`config.mk`:
```
export PLATFORM = ihp-sg13g2
export DESIGN_NAME = alu_seq_flat
export DESIGN_NICKNAME = d
export VERILOG_FILES = /design/src/rtl/alu_pkg.sv /design/src/rtl/alu_seq_if.sv /design/src/rtl/alu_comb.sv /design/src/rtl/alu_seq.sv /design/src/flat_wrapper.sv
export SDC_FILE = /design/constraint.sdc
export NUM_CORES = 1
export LEC_CHECK = 0
export ABC_AREA = 1
export BUFFER_PORTS_ARGS = -buffer_cell sg13g2_buf_4
export CORE_MARGIN = 20
export CORE_UTILIZATION = 35
export CTS_CLUSTER_SIZE = 6
export DETAILED_ROUTE_END_ITERATION = 8
export GPL_TIMING_DRIVEN = 0
export PLACE_DENSITY = 0.51
export RECOVER_POWER = 50
export SLEW_MARGIN = 30
export SYNTH_ARGS = -nofsm -noshare
export SYNTH_HDL_FRONTEND = slang
export SYNTH_SLANG_ARGS = --single-unit
```
`constraint.sdc`:
```
create_clock -name clk -period 2 [get_ports clk]
set_clock_uncertainty 0.2 [all_clocks]
set_input_delay 0.4 -clock clk [delete_from_list [all_inputs] [get_ports clk]]
set_output_delay 0.4 -clock clk [all_outputs]
set_load 0.1 [all_outputs]
```
`src/rtl/alu_pkg.sv`:
```
`default_nettype none
// ============================================================================
// Module      : alu_pkg
// Description : Shared definitions for the sequential ALU: opcode encoding,
//               FSM state encoding and a constant clog2 helper used to size
//               the shift-amount field and the multiply step counter.
// Revision    : 1.0 - initial release
// ============================================================================
package alu_pkg;

    // Opcode field width; fixed, the encoding below fills it completely.
    localparam int OP_W = 3;

    // Opcodes 0-3 match the original 6-bit combinational ALU.
    localparam logic [OP_W-1:0] OP_ADD = 3'd0;
    localparam logic [OP_W-1:0] OP_SUB = 3'd1;
    localparam logic [OP_W-1:0] OP_AND = 3'd2;
    localparam logic [OP_W-1:0] OP_OR  = 3'd3;
    localparam logic [OP_W-1:0] OP_XOR = 3'd4;
    localparam logic [OP_W-1:0] OP_SHL = 3'd5;
    localparam logic [OP_W-1:0] OP_SHR = 3'd6;
    localparam logic [OP_W-1:0] OP_MUL = 3'd7;

    typedef enum logic [1:0] {
        S_IDLE = 2'd0,
        S_MUL  = 2'd1,
        S_DONE = 2'd2
    } state_t;

    // Ceiling log2 for elaboration-time sizing; returns 0 for value <= 1.
    function automatic int clog2(input int value);
        int res;
        int v;
        res = 0;
        v   = value - 1;
        while (v > 0) begin
            res = res + 1;
            v   = v >> 1;
        end
        return res;
    endfunction

endpackage : alu_pkg
`default_nettype wire

```
`src/rtl/alu_seq_if.sv`:
```
`default_nettype none
// ============================================================================
// Module      : alu_seq_if
// Description : Issue/result handshake bundle for alu_seq.
//               master : operand issue side (drives in_valid/a/b/op and
//                        out_ready, observes in_ready and the result)
//               slave  : the ALU itself
//               Signals: in_valid, in_ready, a, b, op, out_valid, out_ready,
//                        result, flag_z, flag_n, flag_c, flag_v
// Revision    : 1.0 - initial release
// ============================================================================
interface alu_seq_if #(
    parameter int WIDTH = 6,
    parameter int OPW   = alu_pkg::OP_W
);
    logic             in_valid;
    logic             in_ready;
    logic [WIDTH-1:0] a;
    logic [WIDTH-1:0] b;
    logic [OPW-1:0]   op;
    logic             out_valid;
    logic             out_ready;
    logic [WIDTH-1:0] result;
    logic             flag_z;
    logic             flag_n;
    logic             flag_c;
    logic             flag_v;

    modport master (
        output in_valid, a, b, op, out_ready,
        input  in_ready, out_valid, result, flag_z, flag_n, flag_c, flag_v
    );

    modport slave (
        input  in_valid, a, b, op, out_ready,
        output in_ready, out_valid, result, flag_z, flag_n, flag_c, flag_v
    );

endinterface : alu_seq_if
`default_nettype wire

```
`src/rtl/alu_comb.sv`:
```
`default_nettype none
// ============================================================================
// Module      : alu_comb
// Description : Single-cycle result and flag generation for opcodes 0-6.
//               MUL (7) is handled by the sequential datapath in alu_seq;
//               for that opcode the outputs here are zero and unused.
//               Ports: a, b, op in; result, flag_z/n/c/v out.
// Revision    : 1.0 - initial release
// ============================================================================
module alu_comb
    import alu_pkg::*;
#(
    parameter int WIDTH = 6,
    parameter int OPW   = OP_W
) (
    input  wire logic [WIDTH-1:0] a,
    input  wire logic [WIDTH-1:0] b,
    input  wire logic [OPW-1:0]   op,
    output logic      [WIDTH-1:0] result,
    output logic                  flag_z,
    output logic                  flag_n,
    output logic                  flag_c,
    output logic                  flag_v
);

    localparam int SHW = clog2(WIDTH);
    localparam int MSB = WIDTH - 1;

    logic [WIDTH:0]   w_sum;
    logic [WIDTH:0]   w_diff;
    logic [SHW-1:0]   w_sh;
    logic             w_sh_big;

    // Extra top bit carries out of ADD, and becomes the borrow for SUB.
    assign w_sum    = {1'b0, a} + {1'b0, b};
    assign w_diff   = {1'b0, a} - {1'b0, b};
    assign w_sh     = b[SHW-1:0];
    assign w_sh_big = ({{(32-SHW){1'b0}}, w_sh} >= 32'(WIDTH));

    always_comb begin
        result = '0;
        flag_c = 1'b0;
        flag_v = 1'b0;
        case (op)
            OP_ADD: begin
                result = w_sum[WIDTH-1:0];
                flag_c = w_sum[WIDTH];
                flag_v = (a[MSB] == b[MSB]) && (w_sum[MSB] != a[MSB]);
            end
            OP_SUB: begin
                result = w_diff[WIDTH-1:0];
                flag_c = w_diff[WIDTH];
                flag_v = (a[MSB] != b[MSB]) && (w_diff[MSB] != a[MSB]);
            end
            OP_AND:  result = a & b;
            OP_OR:   result = a | b;
            OP_XOR:  result = a ^ b;
            OP_SHL:  result = w_sh_big ? '0 : (a << w_sh);
            OP_SHR:  result = w_sh_big ? '0 : (a >> w_sh);
            default: result = '0;
        endcase
    end

    assign flag_z = (result == '0);
    assign flag_n = result[MSB];

endmodule : alu_comb
`default_nettype wire

```
`src/rtl/alu_seq.sv`:
```
`default_nettype none
// ============================================================================
// Module      : alu_seq
// Description : Registered ALU with valid/ready issue and result handshakes.
//               Non-MUL ops are registered at the accepting edge; MUL runs
//               a WIDTH-step shift-add loop followed by one finalise cycle.
//               One operation in flight; result held under backpressure.
//               Ports: clk, rst_n (async, active low), bus (alu_seq_if.slave)
// Revision    : 1.0 - initial release
// ============================================================================
module alu_seq
    import alu_pkg::*;
#(
    parameter int WIDTH = 6,
    parameter int OPW   = OP_W
) (
    input  wire logic clk,
    input  wire logic rst_n,
    alu_seq_if.slave  bus
);

    localparam int CNTW = clog2(WIDTH + 1);
    localparam logic [CNTW-1:0] CNT_LAST = CNTW'(WIDTH);

    state_t             r_state;
    logic               r_in_ready;
    logic               r_out_valid;
    logic [WIDTH-1:0]   r_result;
    logic               r_flag_z;
    logic               r_flag_n;
    logic               r_flag_c;
    logic               r_flag_v;

    // Shift-add multiplier: multiplicand shifts left through a 2*WIDTH
    // register so the full product is available for the overflow flag.
    logic [2*WIDTH-1:0] r_mcand;
    logic [WIDTH-1:0]   r_mplier;
    logic [2*WIDTH-1:0] r_acc;
    logic [CNTW-1:0]    r_count;
    logic [2*WIDTH-1:0] w_acc_next;

    logic [WIDTH-1:0]   w_res;
    logic               w_z;
    logic               w_n;
    logic               w_c;
    logic               w_v;
    logic               w_accept;

    alu_comb #(
        .WIDTH (WIDTH),
        .OPW   (OPW)
    ) u_comb (
        .a      (bus.a),
        .b      (bus.b),
        .op     (bus.op),
        .result (w_res),
        .flag_z (w_z),
        .flag_n (w_n),
        .flag_c (w_c),
        .flag_v (w_v)
    );

    assign w_accept   = bus.in_valid && r_in_ready;
    assign w_acc_next = r_mplier[0] ? (r_acc + r_mcand) : r_acc;

    always_ff @(posedge clk or negedge rst_n) begin
        if (!rst_n) begin
            r_state     <= S_IDLE;
            r_in_ready  <= 1'b0;
            r_out_valid <= 1'b0;
            r_result    <= '0;
            r_flag_z    <= 1'b0;
            r_flag_n    <= 1'b0;
            r_flag_c    <= 1'b0;
            r_flag_v    <= 1'b0;
            r_mcand     <= '0;
            r_mplier    <= '0;
            r_acc       <= '0;
            r_count     <= '0;
        end else begin
            case (r_state)
                S_IDLE: begin
                    // in_ready comes up on the first edge after reset release
                    r_in_ready <= 1'b1;
                    if (w_accept) begin
                        r_in_ready <= 1'b0;
                        if (bus.op == OP_MUL) begin
                            r_mcand  <= {{WIDTH{1'b0}}, bus.a};
                            r_mplier <= bus.b;
                            r_acc    <= '0;
                            r_count  <= '0;
                            r_state  <= S_MUL;
                        end else begin
                            r_result    <= w_res;
                            r_flag_z    <= w_z;
                            r_flag_n    <= w_n;
                            r_flag_c    <= w_c;
                            r_flag_v    <= w_v;
                            r_out_valid <= 1'b1;
                            r_state     <= S_DONE;
                        end
                    end
                end

                S_MUL: begin
                    if (r_count == CNT_LAST) begin
                        // All WIDTH steps done; this cycle only publishes.
                        r_result    <= r_acc[WIDTH-1:0];
                        r_flag_z    <= (r_acc[WIDTH-1:0] == '0);
                        r_flag_n    <= r_acc[WIDTH-1];
                        r_flag_c    <= |r_acc[2*WIDTH-1:WIDTH];
                        r_flag_v    <= 1'b0;
                        r_out_valid <= 1'b1;
                        r_state     <= S_DONE;
                    end else begin
                        r_acc    <= w_acc_next;
                        r_mcand  <= r_mcand << 1;
                        r_mplier <= r_mplier >> 1;
                        r_count  <= r_count + 1'b1;
                    end
                end

                S_DONE: begin
                    if (bus.out_ready) begin
                        r_out_valid <= 1'b0;
                        r_in_ready  <= 1'b1;
                        r_state     <= S_IDLE;
                    end
                end

                default: begin
                    r_state     <= S_IDLE;
                    r_in_ready  <= 1'b0;
                    r_out_valid <= 1'b0;
                end
            endcase
        end
    end

    assign bus.in_ready  = r_in_ready;
    assign bus.out_valid = r_out_valid;
    assign bus.result    = r_result;
    assign bus.flag_z    = r_flag_z;
    assign bus.flag_n    = r_flag_n;
    assign bus.flag_c    = r_flag_c;
    assign bus.flag_v    = r_flag_v;

endmodule : alu_seq
`default_nettype wire

```
`src/flat_wrapper.sv`:
```
// flat-port wrapper written by rule: the top's interface ports become plain ports
module alu_seq_flat import alu_pkg::*;
#(
    parameter int WIDTH = 6,
    parameter int OPW   = OP_W
)
  (clk, rst_n, bus_in_valid, bus_a, bus_b, bus_op, bus_out_ready, bus_in_ready, bus_out_valid, bus_result, bus_flag_z, bus_flag_n, bus_flag_c, bus_flag_v);
  alu_seq_if #(.WIDTH(WIDTH), .OPW(OPW)) bus_i ();
  input  wire logic clk;
  input  wire logic rst_n;
  input wire logic [$bits(bus_i.in_valid)-1:0] bus_in_valid;
  input wire logic [$bits(bus_i.a)-1:0] bus_a;
  input wire logic [$bits(bus_i.b)-1:0] bus_b;
  input wire logic [$bits(bus_i.op)-1:0] bus_op;
  input wire logic [$bits(bus_i.out_ready)-1:0] bus_out_ready;
  output wire logic [$bits(bus_i.in_ready)-1:0] bus_in_ready;
  output wire logic [$bits(bus_i.out_valid)-1:0] bus_out_valid;
  output wire logic [$bits(bus_i.result)-1:0] bus_result;
  output wire logic [$bits(bus_i.flag_z)-1:0] bus_flag_z;
  output wire logic [$bits(bus_i.flag_n)-1:0] bus_flag_n;
  output wire logic [$bits(bus_i.flag_c)-1:0] bus_flag_c;
  output wire logic [$bits(bus_i.flag_v)-1:0] bus_flag_v;
  assign bus_i.in_valid = bus_in_valid;
  assign bus_i.a = bus_a;
  assign bus_i.b = bus_b;
  assign bus_i.op = bus_op;
  assign bus_i.out_ready = bus_out_ready;
  assign bus_in_ready = bus_i.in_ready;
  assign bus_out_valid = bus_i.out_valid;
  assign bus_result = bus_i.result;
  assign bus_flag_z = bus_i.flag_z;
  assign bus_flag_n = bus_i.flag_n;
  assign bus_flag_c = bus_i.flag_c;
  assign bus_flag_v = bus_i.flag_v;
  alu_seq #(.WIDTH(WIDTH), .OPW(OPW)) u_core (.clk(clk), .rst_n(rst_n), .bus(bus_i));
endmodule
```
Word-level counts from Yosys, hierarchy flattened --
Cells that the tools add are included.
Storage, ports and cells: flip-flop bits (word level) 47, input port bits 19, output and inout port bits 12, word-level logic and storage cells 114
Cells by class: $add $sub $neg 4, magnitude comparators 1, equality and inequality tests 21, shifts and indexed selects 2, multiplexer cells 55, bitwise logic cells 4, reductions and logical operators 15
Operators with widths (number):
- $mux W12 | 7
- $mux W6 | 8
- $pmux W12 S2 | 2
- $pmux W6 S7 | 1
- $pmux W6 S2 | 2
- $mux W1 | 18
- $eq A3 B3 Y1 const B | 5
- $add A12 B12 Y12 | 1
- $logic_not A6 Y1 | 2
- $pmux W1 S2 | 6
- $reduce_and A4 Y1 | 3
- $mux W3 | 3
- $mux W2 | 4
- $ne A2 B1 Y1 const B | 4
- $add A6 B6 Y7 | 1
- $sub A6 B6 Y7 | 1
- $and A6 B6 Y6 | 1
- $eq A3 B2 Y1 const B | 2
- $ne A2 B2 Y1 const B | 3
- $or A6 B6 Y6 | 1
- $pmux W1 S3 | 2
- $pmux W2 S3 | 1
- $pmux W3 S2 | 1
- $reduce_or A6 Y1 | 1
- other kinds (18) | 22

Longest topological paths before layout --
Gate-level depths: netlist of the first run.
depth after elaboration 7, mapped depth 16, depth with buffers taken out 16

Modules after synthesis --
A second synthesis of the first run with hierarchy kept.
Second synthesis, totals: cell total of the unflattened synthesis 545, area total of the unflattened synthesis 6453.6 um^2
By module, submodules not included:
- alu_seq | times used 1, cells an instance 328, area each 4601.2 um^2, seq. area each 2302.5 um^2
- alu_comb | times used 1, cells an instance 217, area each 1852.4 um^2, seq. area each 0.0 um^2

Worst setup path before layout of the first run --
OpenSTA, ideal clock, no wires.
path kind input-to-reg, start input bus_b[1], end register u_core.r_flag_z (netlist: u_core.bus.flag_z), data arrival time 1407 ps, data required time 1675 ps, path slack 268 ps, stages on the path 11, cells stage by stage buf_8 -> xnor2_1 -> nor2_1 -> nor2_2 -> a21oi_2 -> o21ai_1 -> a21o_2 -> xor2_1 -> a21oi_1 -> nand3_1 -> a21oi_1
Between the ends: longest elaborated chain between the ends 7, elaborated cells between the ends (all ways) 15
RTL lines:
- start: declaration | line flat_wrapper.sv:13 | input wire logic [$bits(bus_i.b)-1:0] bus_b;
- parallel branches: the longest is 2 deep, another holds $sub A6 B6 Y7
- $pmux W6 S7 (*) | line alu_comb.sv:44 | case (op)
- $logic_not A6 Y1 (*) | line alu_comb.sv:64 | assign flag_z = (result == '0);
- $mux W1 (*) | line alu_seq.sv:87 | if (bus.op == OP_MUL) begin
- $mux W1 (*) | line alu_seq.sv:85 | if (w_accept) begin
- $pmux W1 S2 (*) | line alu_seq.sv:81 | case (r_state)
- end signal: assignment | line alu_seq.sv:95 | r_flag_z <= w_z;
- end signal: assignment | line alu_seq.sv:109 | r_flag_z <= (r_acc[WIDTH-1:0] == '0);
- end: declaration | line alu_seq.sv:29 | logic r_flag_z;
Mark *: on every way between the ends. The select of a mux whose other input is x is not followed. A chain may end at the register's enable or synchronous reset.

Final worst setup path of the first run --
start input bus_b[2], end register u_core.r_flag_z (netlist: u_core.bus.flag_z)
Same word-level chain as after synthesis.

==> summary.json, run 1 <==
{
  "cts_made_buffers": 9,
  "numPortBuffers": 23,
  "status": "finished, final reports clean",
  "timing.max_slew.rel_slack": 0.820,
  "ff_latch_area_sq_mm": 0.00225,
  "synth_cell_area_sq_mm": 0.00613,
  "dr_wl_metal4_um": 423,
  "detail_route.vias_per_cell": 6.09,
  "gpl.final_weighted_congestion": 0.495,
  "hold_slack_ps": 92.6,
  "p_total_w": 0.00390,
  "placement_rows": 34,
  "grt_pass1_wl_mm": 22.0,
  "cp_slowest_stage_delay_ps": 190,
  "synth_commonest_cells": "sg13g2_nand2_1 (93), sg13g2_inv_1 (74), sg13g2_o21ai_1 (72)",
  "utilization_after_layout": 0.396,
  "postSynthRegisterBits": 46,
  "timing_worst_setup_path_type": "input port to flip-flop",
  "design.die.area_sq_mm": 0.0297,
  "crit_path_cell_trace": "buf_8 -> buf_1 -> nor2_1 -> nor2_2 -> inv_1 -> nand2_1 -> o21ai_1 -> nand2b_1 -> nand3_1 -> nand4_1 -> nand2b_1 -> nor2_1 -> nand3_1 -> a21oi_1",
  "report.final.hold_viol_count": 0,
  "report.final.setup_viol": 0,
  "wl_metal2_mm": 7.39,
  "synth.avg_cell_area_sq_um": 12.1,
  "synthesis.nets": 526,
  "synth.lib_cells_used.distinct": 31,
  "grt_usage": 0.0665,
  "achievable-frequency_mhz": 532,
  "crit_share_post_route": 0.939,
  "powerDensity_mw_per_mm2": 580,
  "metal3_wirelength_from_detailed_routing_mm": 6.38,
  "leakagePower_nw": 655,
  "clock-sinks": 46,
  "crit_path_end_kind": "flip-flop",
  "post-route-drc-count": 0,
  "totalNegativeSetupSlack_ps": 0,
  "slowest_stage": "sg13g2_buf_1",
  "die-width_um": 172,
  "cts-root-to-sink-buffers": 2,
  "synth.top_cell.area_share": 0.368,
  "ys_dominant_reg_cell": "sg13g2_dfrbpq_1",
  "die-height_um": 172,
  "final_layout_size_suffix_gt1_frac": 0.111,
  "final_net_count": 585,
  "ys_top_cells_by_area": "sg13g2_dfrbpq_1 (37%), sg13g2_nand2_1 (11%), sg13g2_o21ai_1 (11%), sg13g2_inv_1 (6.6%), sg13g2_a21oi_1 (6.4%)",
  "ctsHtreeMaxLevel": 3,
  "pins_over_their_fanout_limit": 0,
  "timing.hold.worst.class": "flip-flop to flip-flop",
  "wl_per_cell_um": 25.1,
  "n_fill_cell": 1151,
  "grt_start_max_net_pins": 9,
  "diodes_inserted": 0,
  "period_minus_ws_final_ps": 1880,
  "floorplan.initialDensity": 0.361,
  "synth_most_common_cell": "sg13g2_nand2_1",
  "cts_tree": "built",
  "flow.area_growth_from_synthesis_pct": 9.71,
  "detailroute.via_count": 3449,
  "synth_cells": 507,
  "drtPass1Iterations": 4,
  "fin_ws_ps": 121,
  "synth.yosys.seq_area_share": 0.368,
  "grt-ovfl-total": 0,
  "grt_pass1_vias": 3402,
  "ios": 31,
  "drt-initial-drc-count": 150,
  "final_antenna_net_count": 0,
  "biggest_area_consumer_among_synthesized_cells": "sg13g2_dfrbpq_1",
  "path_max_fanout": 8,
  "wl_mm": 14.2,
  "max_cap_viol_count": 0,
  "grt_antenna_before_repair": 0,
  "core_sq_mm": 0.0170,
  "vdd_drop_max_mv": 15.2,
  "post-dp-hpwl_mm": 11.3,
  "clkLatencyLatePin_ps": 230,
  "multi_input_comb_area_sq_mm": 0.00325,
  "dpl_worst_slack_ps": -307,
  "drv_slew": 0,
  "cts_root_buffer": "sg13g2_buf_4",
  "clk_pin_slew_worst_paths_ps": 50,
  "worst_ep_required_time_ps": 1900,
  "tap-cell-count": 0,
  "cp_data_arrival_time_ps": 1780,
  "timing.critical_path.from_type": "input port",
  "tightestPinTransition_ps": 452,
  "synth-warning-count": 1
}
report_power, final:
part	switching, W	internal [W]
Combinational	0.00105	0.000445
Clock	0.000210	0.000169
Sequential	0.000198	0.00182
cells in the final DEF (no fill, tap or decap), types with 7 or more instances in the layout:
cell,instances
sg13g2_buf_1,44
sg13g2_nor2_1,49
sg13g2_nand3_1,31
sg13g2_nand2_2,13
sg13g2_buf_2,7
sg13g2_buf_4,22
sg13g2_a21oi_1,43
sg13g2_inv_1,76
sg13g2_dfrbpq_1,46
sg13g2_o21ai_1,72
sg13g2_nor3_1,9
sg13g2_nand2_1,91
state kept, by name, indices dropped and copies added (netlist names):
signal,cells
u_core.r_mplier,6
u_core.bus.in_ready,1
u_core.r_state,2
u_core.bus.result,6
u_core.bus.flag_z,1
u_core.r_count,3
u_core.bus.flag_v,1
u_core.r_mcand,12
u_core.bus.out_valid,1
u_core.bus.flag_c,1
u_core.r_acc,12
cell type report:
cell class / instances / share of cell area
Buffer: 19 / 0.0308
Clock buffer: 9 / 0.0194
Clock inverter: 2 / 0.00162
Inverter: 79 / 0.0653
Multi-Input combinational cell: 363 / 0.483
Sequential cell: 46 / 0.335
Timing Repair Buffer: 48 / 0.0648
timing repair:
item                                   CTS  global route
endpoints found under the hold margin    0             0
hold buffers                             0             0
pin swaps                                2             0
resized for setup                        1             7
setup buffers                            3             1
setup endpoints to repair                9            13
final timing paths:
path	start	endpoint	slack [ps]	depth (start not counted)
max in group asynchronous	rst_n	u_core.bus.result[5]	560	4
setup / recovery	bus_b[2]	u_core.bus.flag_z	120	14
setup reg to reg	u_core.r_state[0]	u_core.r_acc[3]	220	14
hold / removal	u_core.bus.flag_v	u_core.bus.flag_v	90	2
hold reg to reg	u_core.bus.flag_v	u_core.bus.flag_v	90	2
min in group asynchronous	rst_n	u_core.r_mcand[7]	390	2
stage by stage:
step	area [sq um]	instances
4_1_cts	6790	565
6_report	6720	566
3_3_place_gp	6460	530
3_5_place_dp	6610	551
5_1_grt	6720	566
2_1_floorplan	6130	507
critical path, delay by kind of cell:
kind / cells / cell delay (ps)
and+or+nand+nor: 9 / 940
buffers and inverters: 3 / 290
AOI/OAI and AO/OA: 2 / 160
routing by layer:
layer | up-vias | part of all wire | GRT usage
Metal2 | 1565 | 0.52 | 0.163
Metal4 | 2 | 0.030 | 0.00140
Metal5 | - | 0.00014 | 0
Metal3 | 77 | 0.45 | 0.108
Metal1 | 1805 | - | -
kinds of logic (layout without fill, tap and decap cells):
group           after synthesis  count (layout)  synth area share
buf+inv                      98             157             0.105
flops                        46              46             0.368
simple gates                223             223             0.301
xor+xnor                      9               9            0.0213
compound gates              131             131             0.205
(Power assumes the default switching activity.)
==> inputs of run 2 (changes only) <==
- CORE_ASPECT_RATIO: unset -> 1.25
==> run 2 against run 1 <==
  * Register-to-register slack gained 20 ps
  * Sequential power is essentially flat
  * Count of clock-buffer cells in the layout is the same
  * Final cell count grew 0.18%
  * Largest power group unchanged
==> summary.json, run 2 (synthesized netlist as in run 1, its figures left out) <==
{
  "final_common_cell": "sg13g2_nand2_1",
  "cp_data_arrival_time": {"value": 1710, "unit": "ps", "change": "-70 ps"},
  "timing_worst_setup_path_type": "input port to flip-flop",
  "cts_made_buffers": {"value": 9, "change": "unchanged"},
  "drt-initial-drc-count": {"value": 192, "change": "+28%"},
  "die-width": {"value": 158, "unit": "um", "change": "-8.1%"},
  "place_inst": {"value": 552, "change": "+0.18%"},
  "cts_tree": "built",
  "cp_slowest_stage_delay": {"value": 160, "unit": "ps", "change": "-30 ps"},
  "floorplan.initialDensity": {"value": 0.361, "change": "about the same"},
  "grt_usage": {"value": 0.0666, "change": "+0.0000785"},
  "grt_start_max_net_pins": {"value": 9, "change": "unchanged"},
  "worst_ep_required_time": {"value": 1860, "unit": "ps", "change": "-40 ps"},
  "reg.largest.list": "u_core.r_acc: 12 flops, u_core.r_mcand: 12 flops",
  "gpl.final_weighted_congestion": {"value": 0.488, "change": "-1.5%"},
  "share_clk_of_total_power": {"value": 0.141, "change": "+0.044"},
  "clock-sinks": {"value": 46, "change": "unchanged"},
  "vdd_drop_max": {"value": 10.8, "unit": "mV", "change": "-29%"},
  "clkLatencyLatePin": {"value": 180, "unit": "ps", "change": "-50 ps"},
  "critical_path.top_delay_family": "simple AND/OR/NAND/NOR gates",
  "flow.area_growth_from_synthesis_pct": 11.5,
  "grt_pass1_wl": {"value": 22.3, "unit": "mm", "change": "+1.2%"},
  "grt-ovfl-total": {"value": 0, "change": "unchanged"},
  "hold_slack": {"value": 97.5, "unit": "ps", "change": "+4.90 ps"},
  "placement_rows": {"value": 38, "change": "+12%"},
  "final_layout_size_suffix_gt1_frac": {"value": 0.116, "change": "+0.00509"},
  "design.die.area": {"value": 0.0298, "unit": "sq mm", "change": "+0.23%"},
  "post-dp-hpwl": {"value": 11.5, "unit": "mm", "change": "+2.0%"},
  "pins_over_their_fanout_limit": {"value": 0, "change": "unchanged"},
  "multi_input_comb_area": {"value": 0.00325, "unit": "sq mm", "change": "+0.11%"},
  "wl": {"value": 14.2, "unit": "mm", "change": "about the same"},
  "slowest_stage": "sg13g2_nor3_2",
  "wl_per_cell": {"value": 25.0, "unit": "um", "change": "-0.11%"},
  "p_int": {"value": 0.00261, "unit": "W", "change": "+7.0%"},
  "grt_antenna_before_repair": {"value": 0, "change": "unchanged"},
  "drv_slew": {"value": 0, "change": "unchanged"},
  "crit_path_cell_trace": "buf_4 -> buf_2 -> buf_2 -> o21ai_1 -> o21ai_1 -> o21ai_1 -> nand2_1 -> o21ai_1 -> nor3_2 -> nand2_1 -> nor2_1 -> nand2b_1 -> nor2_1 -> nand3_1 -> a21oi_1",
  "rsz0062_at_grt": "false",
  "power.share.sequential": {"value": 0.493, "change": "-0.025"},
  "clk_pin_slew_worst_paths": {"value": 30, "unit": "ps", "change": "-20 ps"},
  "diodes_inserted": {"value": 0, "change": "unchanged"},
  "report.final.setup_viol": {"value": 0, "change": "unchanged"},
  "numPortBuffers": {"value": 23, "change": "unchanged"},
  "n_fill_cell": {"value": 1109, "change": "-3.6%"},
  "switching_power": {"value": 0.00149, "unit": "W", "change": "+2.1%"},
  "p_total": {"value": 0.00411, "unit": "W", "change": "+5.2%"},
  "leakagePower": {"value": 656, "unit": "nW", "change": "+0.15%"},
  "final_net_count": {"value": 586, "change": "+0.17%"},
  "path_max_fanout": {"value": 8, "change": "unchanged"},
  "tap-cell-count": {"value": 0, "change": "unchanged"},
  "grt_pass1_vias": {"value": 3385, "change": "-0.50%"},
  "cts_hold_buf": {"value": 0, "change": "unchanged"},
  "timing.max_slew.rel_slack": {"value": 0.829, "change": "+0.00890"},
  "timing.hold.worst.class": "flip-flop to flip-flop",
  "tightestPinTransition": {"value": 430, "unit": "ps", "change": "-22.3 ps"},
  "power.share.combinational": {"value": 0.366, "change": "-0.018"},
  "die-height": {"value": 188, "unit": "um", "change": "+9.1%"},
  "core": {"value": 0.0170, "unit": "sq mm", "change": "about the same"},
  "status": "finished, final reports clean",
  "report.final.hold_viol_count": {"value": 0, "change": "unchanged"},
  "layout.cells.non_filler": {"value": 567, "change": "+0.18%"},
  "utilization_after_layout": {"value": 0.403, "change": "+0.00640"},
  "detailroute.via_count": {"value": 3463, "change": "+0.41%"},
  "post-route-drc-count": {"value": 0, "change": "unchanged"},
  "critical-path-top-cell-by-count": "sg13g2_o21ai_1",
  "detail_route.vias_per_cell": {"value": 6.11, "change": "+0.23%"},
  "max_cap_viol_count": {"value": 0, "change": "unchanged"},
  "cts-root-to-sink-buffers": {"value": 2, "change": "unchanged"},
  "achievable-frequency": {"value": 540, "unit": "MHz", "change": "+1.5%"},
  "crit_path_end_kind": "flip-flop",
  "powerDensity": {"value": 601, "unit": "mW/mm^2", "change": "+3.6%"},
  "final_cell_mix": "sg13g2_nand2_1 (91), sg13g2_inv_1 (76), sg13g2_o21ai_1 (72)",
  "final_antenna_net_count": {"value": 0, "change": "unchanged"},
  "crit_share_post_route": {"value": 0.925, "change": "-0.0141"},
  "drtPass1Iterations": {"value": 6, "change": "+2"},
  "critical_path.n_buffers_inverters": {"value": 3, "change": "unchanged"},
  "ctsHtreeMaxLevel": {"value": 3, "change": "unchanged"},
  "period_minus_ws_final": {"value": 1850, "unit": "ps", "change": "-28.3 ps"},
  "ff_latch_area": {"value": 0.00225, "unit": "sq mm", "change": "unchanged"},
  "cts_root_buffer": "sg13g2_buf_8",
  "power_switching_share": {"value": 0.364, "change": "-0.0109"},
  "ios": {"value": 31, "change": "unchanged"},
  "timing.critical_path.from_type": "input port"
}
## run 2: stage by stage
step / setup slack [ps] / setup TNS, ps / cell area (sq um)
after global placement: -91.8 / -484 / 6460
final: 150 / 0 / 6830
after floorplan: 268 / 0 / 6130
after CTS: 55.9 / 0 / 6870
after detailed placement: -293 / -2930 / 6620
after global routing: 6.77 / 0 / 6830
## run 2: final timing paths
check	start	endpoint	slack [ps]	cells after the start
worst max-delay path	bus_b[0]	u_core.bus.flag_z	150	15
worst min-delay path	u_core.bus.result[0]	u_core.bus.result[0]	100	2
worst max register to register	u_core.r_state[0]	u_core.r_count[2]	240	8
worst min register to register	u_core.bus.result[0]	u_core.bus.result[0]	100	2
max in group asynchronous	rst_n	u_core.r_acc[4]	550	4
min in group asynchronous	rst_n	u_core.r_mcand[9]	480	2
## run 2: cell type report
| class | instances | area share |
|---|---|---|
| Timing Repair Buffer | 49 | 0.0664 |
| Clock buffer | 9 | 0.0311 |
| Inverter | 79 | 0.0648 |
| Sequential cell | 46 | 0.330 |
| Multi-Input combinational cell | 363 | 0.476 |
| Buffer | 19 | 0.0303 |
| Clock inverter | 2 | 0.00159 |
## run 2: timing repair
action	CTS	global route
pin swaps	2	3
setup buffers	3	1
resized for setup	1	12
endpoints found under the setup margin	9	17
## run 2: metal layers
| metal | GRT usage | wire length [um] | share of wire | up-vias |
|---|---|---|---|---|
| Metal2 | 0.177 | 8120 | 0.57 | 1573 |
| Metal5 | 0 | 0 | 0 | - |
| Metal1 | - | - | - | 1805 |
| Metal3 | 0.0958 | 5540 | 0.39 | 85 |
| Metal4 | 0.00104 | 537 | 0.038 | 0 |
## run 2: worst reg2reg max path: stages (launching register included)
cell             delay [ps]
sg13g2_dfrbpq_1         240
sg13g2_inv_1            110
sg13g2_nor2_2           190
sg13g2_buf_1            150
sg13g2_buf_1            180
sg13g2_buf_1            150
sg13g2_buf_1            190
sg13g2_a21oi_1          130
sg13g2_o21ai_1          100
## run 2: power by group through the flow
| stage | logic (W) | clock network, W | registers [W] |
|---|---|---|---|
| 2_1_floorplan | 0.000846 | 0 | 0.00231 |
| 3_3_place_gp | 0.00153 | 0 | 0.00204 |
| 3_5_place_dp | 0.00156 | 0 | 0.00205 |
| 4_1_cts | 0.00157 | 0.000593 | 0.00204 |
| 5_1_grt | 0.00167 | 0.000623 | 0.00206 |
| 6_report | 0.00150 | 0.000579 | 0.00203 |
==> inputs of run 3 (changes only) <==
- ABC_AREA: 1 -> unset
- PLACE_DENSITY: 0.51 -> 0.5
==> run 3 against run 2 <==
  * First-iteration DRC count up 61%
  * Register-to-register slack worse by 230 ps
  * Via count up 20%
  * Die area up 6.8%
  * Synthesized area up 8.9%
  * Sequential share of layout area down 5.5 points
  * Count of clock-buffer cells in the layout unchanged
  * Wire length up 24%
  * Synthesized cell count unchanged
  * Largest cell class unchanged
  * Worst setup slack worse by 140 ps
==> summary.json, run 3 <==
{
  "tap-cell-count": {"value": 0, "change": "unchanged"},
  "detailroute.via_count": {"value": 4139, "change": "+20%"},
  "final_cell_mix": "sg13g2_buf_1 (97), sg13g2_o21ai_1 (71), sg13g2_nand2_1 (52)",
  "metal3_wirelength_from_detailed_routing": {"value": 6.42, "unit": "mm", "change": "+16%"},
  "timing_worst_setup_path_type": "flip-flop to flip-flop",
  "leakagePower": {"value": 690, "unit": "nW", "change": "+5.2%"},
  "period_minus_ws_final": {"value": 1990, "unit": "ps", "change": "+136 ps"},
  "detail_route.vias_per_cell": {"value": 6.57, "change": "+7.6%"},
  "wl_per_cell": {"value": 27.9, "unit": "um", "change": "+11%"},
  "wl": {"value": 17.6, "unit": "mm", "change": "+24%"},
  "timing.max_slew.rel_slack": {"value": 0.825, "change": "-0.00357"},
  "post-route-drc-count": {"value": 0, "change": "unchanged"},
  "design.die.area": {"value": 0.0318, "unit": "sq mm", "change": "+6.8%"},
  "placed_area": {"value": 0.00728, "unit": "sq mm", "change": "+10%"},
  "place_inst": {"value": 569, "change": "+3.1%"},
  "die-width": {"value": 163, "unit": "um", "change": "+3.2%"},
  "power_switching_share": {"value": 0.374, "change": "+0.00968"},
  "r2r_cells": {"value": 13, "change": "+5"},
  "postSynthRegisterBits": {"value": 46, "change": "unchanged"},
  "ios": {"value": 31, "change": "unchanged"},
  "synth_most_common_cell": "sg13g2_o21ai_1",
  "final_common_cell": "sg13g2_buf_1",
  "report.final.hold_viol_count": {"value": 0, "change": "unchanged"},
  "cts_root_buffer": "sg13g2_buf_8",
  "post-dp-hpwl": {"value": 13.5, "unit": "mm", "change": "+17%"},
  "placement_rows": {"value": 40, "change": "+5.3%"},
  "n_fill_cell": {"value": 1180, "change": "+6.4%"},
  "max_cap_viol_count": {"value": 0, "change": "unchanged"},
  "final_cell_area": {"value": 0.00822, "unit": "sq mm", "change": "+20%"},
  "clk_pin_slew_worst_paths": {"value": 30, "unit": "ps", "change": "about the same"},
  "pins_over_their_fanout_limit": {"value": 0, "change": "unchanged"},
  "worst_ep_required_time": {"value": 1840, "unit": "ps", "change": "-20 ps"},
  "cts_hold_buf": {"value": 0, "change": "unchanged"},
  "die-height": {"value": 194, "unit": "um", "change": "+3.4%"},
  "clock-sinks": {"value": 46, "change": "unchanged"},
  "synthesis.nets": {"value": 526, "change": "unchanged"},
  "gpl.final_weighted_congestion": {"value": 0.488, "change": "about the same"},
  "grt_antenna_before_repair": {"value": 0, "change": "unchanged"},
  "synth.top_cell.area_share": {"value": 0.338, "change": "-0.0300"},
  "final_antenna_net_count": {"value": 0, "change": "unchanged"},
  "synth.lib_cells_used.distinct": {"value": 36, "change": "+16%"},
  "power.share.combinational": {"value": 0.437, "change": "+0.071"},
  "grt_start_max_net_pins": {"value": 9, "change": "unchanged"},
  "grt_usage": {"value": 0.0760, "change": "+0.00943"},
  "synth-warning-count": {"value": 1, "change": "unchanged"},
  "report.final.setup_viol": {"value": 0, "change": "unchanged"},
  "p_int": {"value": 0.00278, "unit": "W", "change": "+6.5%"},
  "clkLatencyLatePin": {"value": 180, "unit": "ps", "change": "about the same"},
  "crit_path_end_kind": "flip-flop",
  "timing.hold.worst.class": "flip-flop to flip-flop",
  "power.share.sequential": {"value": 0.433, "change": "-0.060"},
  "reg.largest.list": "u_core.r_acc: 12 flops, u_core.r_mcand: 12 flops",
  "drv_slew": {"value": 0, "change": "unchanged"},
  "ctsHtreeMaxLevel": {"value": 3, "change": "unchanged"},
  "dr_wl_metal4": {"value": 1.26, "unit": "mm", "change": "+130%"},
  "biggest_area_consumer_among_synthesized_cells": "sg13g2_dfrbpq_1",
  "powerDensity": {"value": 540, "unit": "mW/mm^2", "change": "-10%"},
  "drtPass1Iterations": {"value": 5, "change": "-1"},
  "achievable-frequency": {"value": 503, "unit": "MHz", "change": "-6.9%"},
  "switching_power": {"value": 0.00166, "unit": "W", "change": "+11%"},
  "crit_share_post_route": {"value": 0.993, "change": "+0.0681"},
  "wl_metal2": {"value": 9.91, "unit": "mm", "change": "+22%"},
  "status": "finished, final reports clean",
  "timing.critical_path.from_type": "flip-flop",
  "vdd_drop_max": {"value": 13.3, "unit": "mV", "change": "+23%"},
  "ys_dominant_reg_cell": "sg13g2_dfrbpq_1",
  "cts_made_buffers": {"value": 9, "change": "unchanged"},
  "final_net_count": {"value": 649, "change": "+11%"},
  "rsz0062_at_grt": "true",
  "tightestPinTransition": {"value": 439, "unit": "ps", "change": "+8.96 ps"},
  "flow.area_growth_from_synthesis_pct": 23.2,
  "share_clk_of_total_power": {"value": 0.130, "change": "-0.011"},
  "grt_pass1_vias": {"value": 3904, "change": "+15%"},
  "grt_pass1_wl": {"value": 26.9, "unit": "mm", "change": "+21%"},
  "floorplan.initialDensity": {"value": 0.359, "change": "-0.00217"},
  "cts_tree": "built",
  "hold_depth": {"value": 2, "change": "unchanged"},
  "numPortBuffers": {"value": 22, "change": "-4.3%"},
  "grt-ovfl-total": {"value": 0, "change": "unchanged"},
  "synth_cell_area": {"value": 0.00667, "unit": "sq mm", "change": "+8.9%"},
  "diodes_inserted": {"value": 0, "change": "unchanged"},
  "synth.avg_cell_area": {"value": 13.2, "unit": "sq um", "change": "+8.9%"},
  "path_max_fanout": {"value": 8, "change": "unchanged"},
  "synth.yosys.seq_area_share": {"value": 0.338, "change": "-0.0300"},
  "core": {"value": 0.0186, "unit": "sq mm", "change": "+9.5%"},
  "drt-initial-drc-count": {"value": 309, "change": "+61%"},
  "layout.cells.non_filler": {"value": 630, "change": "+11%"},
  "synth_cells": {"value": 507, "change": "unchanged"},
  "ys_top_cells_by_area": "sg13g2_dfrbpq_1 (34%), sg13g2_o21ai_1 (9.7%), sg13g2_nand2_1 (6.3%), sg13g2_a21oi_1 (5.8%), sg13g2_nor2_1 (4.6%)",
  "final_layout_size_suffix_gt1_frac": {"value": 0.157, "change": "+0.0407"},
  "cts-root-to-sink-buffers": {"value": 2, "change": "unchanged"},
  "cp_data_arrival_time": {"value": 1830, "unit": "ps", "change": "+120 ps"},
  "synth_commonest_cells": "sg13g2_o21ai_1 (71), sg13g2_nand2_1 (58), sg13g2_dfrbpq_1 (46)"
}
[run 3: power groups by stage]
stage	Sequential (W)	Clock, W	Combinational, W
floorplan	0.00218	0	0.00100
global placement	0.00193	0	0.00173
detailed placement	0.00194	0	0.00183
CTS	0.00193	0.000588	0.00191
global route	0.00196	0.000619	0.00212
finish	0.00192	0.000577	0.00194
[run 3: cell families after synthesis]
group                     count (synthesis)  share of synthesized area
DFF                                      46                      0.338
muxes                                     3                     0.0141
AOI/OAI and AO/OA                       164                      0.251
buffers and inverters                    80                      0.103
xor gates and xnor gates                 21                     0.0457
and+or+nand+nor                         193                      0.249
[run 3: path summary, 6_finish.rpt]
check,start,end,slack (ps)
worst max-delay path,u_core.r_mcand[0],u_core.r_acc[11],10
worst min-delay path,u_core.r_mplier[2],u_core.r_mplier[2],80
worst max register to register,u_core.r_mcand[0],u_core.r_acc[11],10
worst min register to register,u_core.r_mplier[2],u_core.r_mplier[2],80
max in group asynchronous,rst_n,u_core.r_mcand[8],800
min in group asynchronous,rst_n,u_core.r_mplier[0],490
[run 3: layout make-up]
type | instances | area, sq um | area share
timing repair buffer | 114 | 1220 | 0.149
inverter | 38 | 220 | 0.0267
clock buffer | 9 | 212 | 0.0258
sequential | 46 | 2260 | 0.275
buffer | 40 | 474 | 0.0576
clock inverter | 2 | 10.9 | 0.00132
multi-input combinational | 381 | 3820 | 0.465
[run 3: stage by stage]
step / total power (W) / setup WS (ps) / setup TNS (ps) / hold slack, ps / util
finish: 0.00444 / 13.6 / 0 / 82.3 / 0.442
global route: 0.00470 / -139 / -394 / 96.6 / 0.442
CTS: 0.00443 / 0.911 / 0 / 84.8 / 0.431
detailed placement: 0.00376 / -670 / -13570 / 76.4 / 0.392
global placement: 0.00366 / -336 / -3590 / 72.3 / 0.376
floorplan: 0.00318 / 129 / 0 / 61.6 / -
[run 3: worst max-delay path, cell delays in order, from the launching register on]
cell and delay [ps]:
sg13g2_dfrbpq_2 190, sg13g2_buf_8 80, sg13g2_buf_16 70, sg13g2_nand4_1 40
sg13g2_nand4_1 160, sg13g2_o21ai_1 140, sg13g2_buf_2 120, sg13g2_a221oi_1 100
sg13g2_nor3_2 160, sg13g2_a21oi_2 100, sg13g2_o21ai_1 140, sg13g2_xor2_1 170
sg13g2_a21oi_2 80, sg13g2_o21ai_1 100
[run 3: repair_timing]
item | CTS | global route
pin swaps | 14 | 40
setup buffers | 35 | 22
hold endpoints to repair | 0 | 0
setup endpoints to repair | 34 | 26
resized for setup | 47 | 39
[run 3: metal layers]
metal / share of wire / vias up / GRT usage
Metal1: - / 2062 / -
Metal2: 0.56 / 1914 / 0.216
Metal3: 0.36 / 161 / 0.0946
Metal4: 0.072 / 2 / 0.0102
Metal5: 0.00017 / - / 0
